## src/rtl/ps2_scancode_rx.sv

```systemverilog
// PS/2 keyboard receiver: synchronises and deglitches the pins, frames 11-bit
// words, and turns Set-2 traffic into one qualified make code per keypress.
module ps2_scancode_rx #(
  parameter int FILTER_LEN      = 8,
  parameter int TIMEOUT_CYC     = 50000,
  parameter int SUPPRESS_REPEAT = 1
) (
  input  logic       clk,
  input  logic       rst_n,
  input  logic       ps2_clk,
  input  logic       ps2_data,
  output logic [7:0] code,
  output logic       code_valid,
  output logic       frame_err,
  output logic       busy
);

  localparam int FW = $clog2(FILTER_LEN + 1);
  localparam int TW = $clog2(TIMEOUT_CYC + 1);

  typedef enum logic [1:0] {IDLE, DATA, PARITY, STOP} rx_state_t;
  typedef enum logic [1:0] {NORMAL, BREAK, EXT, EXT_BREAK} dec_state_t;

  rx_state_t  rx_state;
  dec_state_t dec_state;

  logic          clk_s1, clk_s2, dat_s1, dat_s2;
  logic          clk_filt;
  logic [FW-1:0] flt_cnt;
  logic          fall_stb;

  logic [2:0]    bit_cnt;
  logic [7:0]    shreg;
  logic          parity_bit;
  logic [TW-1:0] tcnt;
  logic [7:0]    held;
  logic          held_vld;
  logic          frame_good;

  // Filtered level only flips after the synchronised pin has disagreed with it
  // for FILTER_LEN consecutive cycles; fall_stb marks the flip to 0.
  always_ff @(posedge clk or negedge rst_n) begin
    if (!rst_n) begin
      clk_s1   <= 1'b1;
      clk_s2   <= 1'b1;
      dat_s1   <= 1'b1;
      dat_s2   <= 1'b1;
      clk_filt <= 1'b1;
      flt_cnt  <= '0;
    end else begin
      clk_s1 <= ps2_clk;
      clk_s2 <= clk_s1;
      dat_s1 <= ps2_data;
      dat_s2 <= dat_s1;
      if (clk_s2 == clk_filt) begin
        flt_cnt <= '0;
      end else if (flt_cnt == FW'(FILTER_LEN - 1)) begin
        clk_filt <= clk_s2;
        flt_cnt  <= '0;
      end else begin
        flt_cnt <= flt_cnt + 1'b1;
      end
    end
  end

  assign fall_stb   = clk_filt && !clk_s2 && (flt_cnt == FW'(FILTER_LEN - 1));
  assign frame_good = dat_s2 && (^{shreg, parity_bit});
  assign busy       = (rx_state != IDLE);

  always_ff @(posedge clk or negedge rst_n) begin
    if (!rst_n) begin
      rx_state   <= IDLE;
      dec_state  <= NORMAL;
      bit_cnt    <= '0;
      shreg      <= '0;
      parity_bit <= 1'b0;
      tcnt       <= '0;
      held       <= '0;
      held_vld   <= 1'b0;
      code       <= '0;
      code_valid <= 1'b0;
      frame_err  <= 1'b0;
    end else begin
      code_valid <= 1'b0;
      frame_err  <= 1'b0;

      if (rx_state == IDLE || fall_stb) begin
        tcnt <= '0;
      end else begin
        tcnt <= tcnt + 1'b1;
      end

      if (rx_state != IDLE && !fall_stb && tcnt == TW'(TIMEOUT_CYC - 1)) begin
        rx_state  <= IDLE;
        frame_err <= 1'b1;
        tcnt      <= '0;
      end else if (fall_stb) begin
        case (rx_state)
          IDLE: begin
            if (!dat_s2) begin
              rx_state <= DATA;
              bit_cnt  <= '0;
            end
          end
          DATA: begin
            shreg <= {dat_s2, shreg[7:1]};
            if (bit_cnt == 3'd7) rx_state <= PARITY;
            else bit_cnt <= bit_cnt + 1'b1;
          end
          PARITY: begin
            parity_bit <= dat_s2;
            rx_state   <= STOP;
          end
          STOP: begin
            rx_state <= IDLE;
            if (!frame_good) begin
              frame_err <= 1'b1;
            end else begin
              // Prefix bytes only steer the decoder; extended keys never emit.
              case (dec_state)
                NORMAL: begin
                  if (shreg == 8'hF0) begin
                    dec_state <= BREAK;
                  end else if (shreg == 8'hE0) begin
                    dec_state <= EXT;
                  end else if (!(SUPPRESS_REPEAT != 0 && held_vld && shreg == held)) begin
                    code       <= shreg;
                    code_valid <= 1'b1;
                    held       <= shreg;
                    held_vld   <= 1'b1;
                  end
                end
                BREAK: begin
                  dec_state <= NORMAL;
                  if (held_vld && shreg == held) begin
                    held     <= '0;
                    held_vld <= 1'b0;
                  end
                end
                EXT:       dec_state <= (shreg == 8'hF0) ? EXT_BREAK : NORMAL;
                EXT_BREAK: dec_state <= NORMAL;
                default:   dec_state <= NORMAL;
              endcase
            end
          end
          default: rx_state <= IDLE;
        endcase
      end
    end
  end

endmodule
```

## config.mk

```make
export PLATFORM = asap7
export DESIGN_NAME = ps2_scancode_rx
export DESIGN_NICKNAME = d
export VERILOG_FILES = /design/src/rtl/ps2_scancode_rx.sv
export SDC_FILE = /design/constraint.sdc
export NUM_CORES = 1
export LEC_CHECK = 0
export ABC_AREA = 1
export BUFFER_PORTS_ARGS = -buffer_cell BUFx2_ASAP7_75t_R
export CORE_MARGIN = 1
export CORE_UTILIZATION = 62
export CORNER = WC
export DETAILED_ROUTE_END_ITERATION = 8
export HOLD_SLACK_MARGIN = 2.0
export PLACE_DENSITY = 0.9
export SKIP_LAST_GASP = 1
export SLEW_MARGIN = 15
export SYNTH_ARGS = -nofsm -noshare
export SYNTH_HDL_FRONTEND = slang
export SYNTH_SLANG_ARGS = --single-unit
```

## constraint.sdc

```tcl
# times in ps, capacitances in fF
create_clock -name clk -period 550 [get_ports clk]
set_input_delay 0 -clock clk [delete_from_list [all_inputs] [get_ports clk]]
set_output_delay 0 -clock clk [all_outputs]
set_load 5 [all_outputs]
```

==> qor.yml <==
placement:
  place_hpwl_um: 607
  placed_area_um2: 57.2
  portBuffers: 14
  gp_congestion: 0.550
yosys:
  synth_top_area_cell: "DFFASRHQNx1"
  synth_area_leaders: "DFFASRHQNx1 (44%), OAI21x1 (9.9%), NAND2x1 (6.8%)"
  ys_warn_count: 1
  ys_types: 27
  synth_compound_area_frac: 0.185
  synth_xor_area_frac: 0.0527
  synth_ff_type: "DFFASRHQNx1"
  ys_seq_area_frac: 0.440
  synth_comb_area_leader: "simple AND/OR/NAND/NOR gates"
  synth_top_area_frac: 0.440
  syn_area_um2: 51.7
  netlist_instances: 375
  synthArstFlopShare: 1.00
  synth_fa_ha_area_frac: 0
  ys_seq_elements: 60
  synthSimpleGateAreaFrac: 0.248
  avgSynthCellArea_um2: 0.138
timing:
  setup_viol: 0
  maxSlewViolCount: 0
  finClkSkew_ps: 10.8
  maxSlewHeadroom: 0.368
  layout_min_cycle_time_ps: 523
  fmax_mhz: 1910
  worstMarginPinSlew_ps: 202
  rsz0062_at_grt: "false"
  finalCritPeriodShare: 0.951
  finalHoldViolCount: 0
  setup_tns_ps: 0
critical_path:
  arrival_ps: 586
  crit_fanout: 19
  slowest_delay_ps: 146
  path_buf_inv: 0
  crit_path_cell_trace: "XNOR2x2, NAND2x1, AOI21x1, NOR2x1, AOI21x1, NAND3x2, OAI21x1, OAI21x1"
  cp-end-kind: "flop"
  crit_family: "flip-flops"
  startpoint_type: "flop"
  critical_path_class: "flop to flop"
  crit_slowest_cell: "DFFASRHQNx1"
  crit_required_ps: 613
drt:
  routed_wl_um: 818
  vias_per_cell: 6.18
  via_count: 3373
  post_drt_wl_per_cell_um: 1.50
  drtAntennaViolNets: 0
  drc: 0
  first_pass_iters: 4
  drtIter0Drc: 77
finish:
  n_antenna_cell: 0
  fin_area_um2: 59.8
  drive_gt1_frac: 0.223
  utilization: 0.740
  area_growth_pct: 15.7
  fin_nets: 479
power:
  p_per_area_mw_per_mm2: 2520
  power_switching_mw: 0.0562
  power.internal_mw: 0.0935
  seqPwrFrac: 0.440
  p_sw_frac: 0.374
  power_frac_comb: 0.121
  power.share.clock: 0.439
  vdd_drop_max_uv: 1120
  cellLeakagePower_nw: 641
global_routing:
  use_m2: 0.186
  track_usage: 0.0894
  grt_pass1_vias: 3249
  grt_use_m4: 0.0287
  grt-ovfl-total: 0
  grt_max_degree: 39
  m3_usage: 0.198
  grt_pass1_wl_um: 1440
  busiest_layer: "M3"
cts:
  clockRootBuffer: "BUFx2"
  cts_tree: "built"
  cts_hold_buf: 15
  clkTransAtPathRegs_ps: 55
  ctsHtreeMaxLevel: 3
  cts_buffers: 9
  cts_max_path_buffers: 2
  clk_latency_ps: 99
  cts_post_setup_buffers_inserted: 0
  cts_sinks: 60
floorplanning:
  die_area_um2: 124
  rows: 33
  fp.coreArea_um2: 80.8
  die_x_um: 11.1
  start_util: 0.640
  ioPinCount: 15
  die_h_um: 11.1
hold_path:
  worstHoldPathType: "input port to asynchronous set/reset pin"
flow_run:
  drv_cap: 0
status:
  outcome: "completed"
==> metal layers <==
metal | vias up | wire length, um | share of wire
M1 | 1321 | - | -
M2 | 1842 | 271 | 0.33
M3 | 193 | 450 | 0.55
M4 | 17 | 82 | 0.10
M5 | 0 | 13 | 0.016
M6 | 0 | 0 | 0
M7 | - | 0 | 0
==> power by group through the flow <==
stage / clock, mW / combinational (mW) / sequential [mW]
3_3_place_gp: 0 / 0.0158 / 0.0678
6_report: 0.0661 / 0.0182 / 0.0661
3_5_place_dp: 0 / 0.0162 / 0.0680
5_1_grt: 0.0704 / 0.0193 / 0.0663
4_1_cts: 0.0668 / 0.0178 / 0.0659
2_1_floorplan: 0 / 0.0129 / 0.0676
==> Yosys cell counts, types with 2 or more instances <==
master and instances:
AND2x2 12, AND3x1 18, AND4x1 3, AO21x1 26, AOI21x1 9, BUFx2 4
BUFx3 5, DFFASRHQNx1 60, INVx1 62, INVx2 2, NAND2x1 40, NAND2x2 4
NAND3x1 7, NOR2x1 38, NOR2x2 2, NOR3x1 2, OA21x2 11, OAI21x1 44
OR3x1 3, XNOR2x2 11, XOR2x2 6
==> flip-flops by register name, indices dropped and copies added, names as in the netlist <==
register,flops
bit_cnt,3
clk_filt,1
clk_s1,1
clk_s2,1
code,8
code_valid,1
dat_s1,1
dat_s2,1
dec_state,2
flt_cnt,4
frame_err,1
held,8
held_vld,1
parity_bit,1
rx_state,2
shreg,8
tcnt,16
==> through the flow <==
step / cells / worst slack [ps] / hold slack, ps / power [mW]
2_1_floorplan: 434 / 86.0 / -42.8 / 0.0805
3_3_place_gp: 515 / 52.1 / 6.77 / 0.0837
3_5_place_dp: 515 / 40.7 / 6.88 / 0.0842
4_1_cts: 546 / 32.2 / 6.98 / 0.151
5_1_grt: 546 / 14.7 / 4.75 / 0.156
6_report: 546 / 26.7 / 6.64 / 0.150
==> worst reg2reg max path: cells and delay by family, from the launching register on <==
kind / cells / stage delay [ps]
AO/OA/AOI/OAI: 4 / 115
XOR/XNOR: 1 / 88
flip-flops: 1 / 146
AND/OR/NAND/NOR: 3 / 140
==> cell type report <==
| cell class | instances | area (um^2) |
|---|---|---|
| fill | 405 | 21.0 |
| clock inverter | 6 | 0.569 |
| multi-input combinational | 239 | 25.1 |
| inverter | 65 | 2.90 |
| timing repair buffer | 40 | 3.03 |
| tap | 66 | 1.92 |
| tie | 60 | 2.62 |
| sequential | 60 | 22.7 |
| clock buffer | 10 | 0.860 |
==> worst paths after layout <==
| path | start | end | slack (ps) | depth (start not counted) |
|---|---|---|---|---|
| worst max-delay path | shreg[1]$_DFFE_PN0P_ | held[4]$_DFFE_PN0P_ | 27 | 8 |
| worst min-delay path | rst_n | tcnt[4]$_DFF_PN0_ | 7 | 5 |
| worst max register to register | shreg[1]$_DFFE_PN0P_ | held[4]$_DFFE_PN0P_ | 27 | 8 |
| worst min register to register | dat_s1$_DFF_PN1_ | dat_s2$_DFF_PN1_ | 65 | 1 |
| max in group asynchronous | rst_n | dat_s2$_DFF_PN1_ | 469 | 6 |
| min in group clk | ps2_clk | clk_s1$_DFF_PN1_ | 24 | 6 |
==> kinds of logic after synthesis <==
logic type	Yosys count
flip-flops	60
other	1
AO/OA/AOI/OAI	90
XOR/XNOR	17
buffers and inverters	75
AND/OR/NAND/NOR	132
==> cells in the final DEF, fill, tap and decap left out, types with 6 or more instances in the layout <==
cell type / synthesis / final
BUFx2: 4 / 45
AO21x1: 26 / 26
XNOR2x2: 11 / 11
DFFASRHQNx1: 60 / 60
AND3x1: 18 / 18
INVx1: 62 / 62
OAI21x1: 44 / 44
NOR2x1: 38 / 38
NAND2x1: 40 / 40
NAND3x1: 7 / 7
XOR2x2: 6 / 6
AOI21x1: 9 / 9
OA21x2: 11 / 11
TIEHIx1: 1 / 60
AND2x2: 12 / 12
No activity file was read; power rests on OpenSTA's default activity.
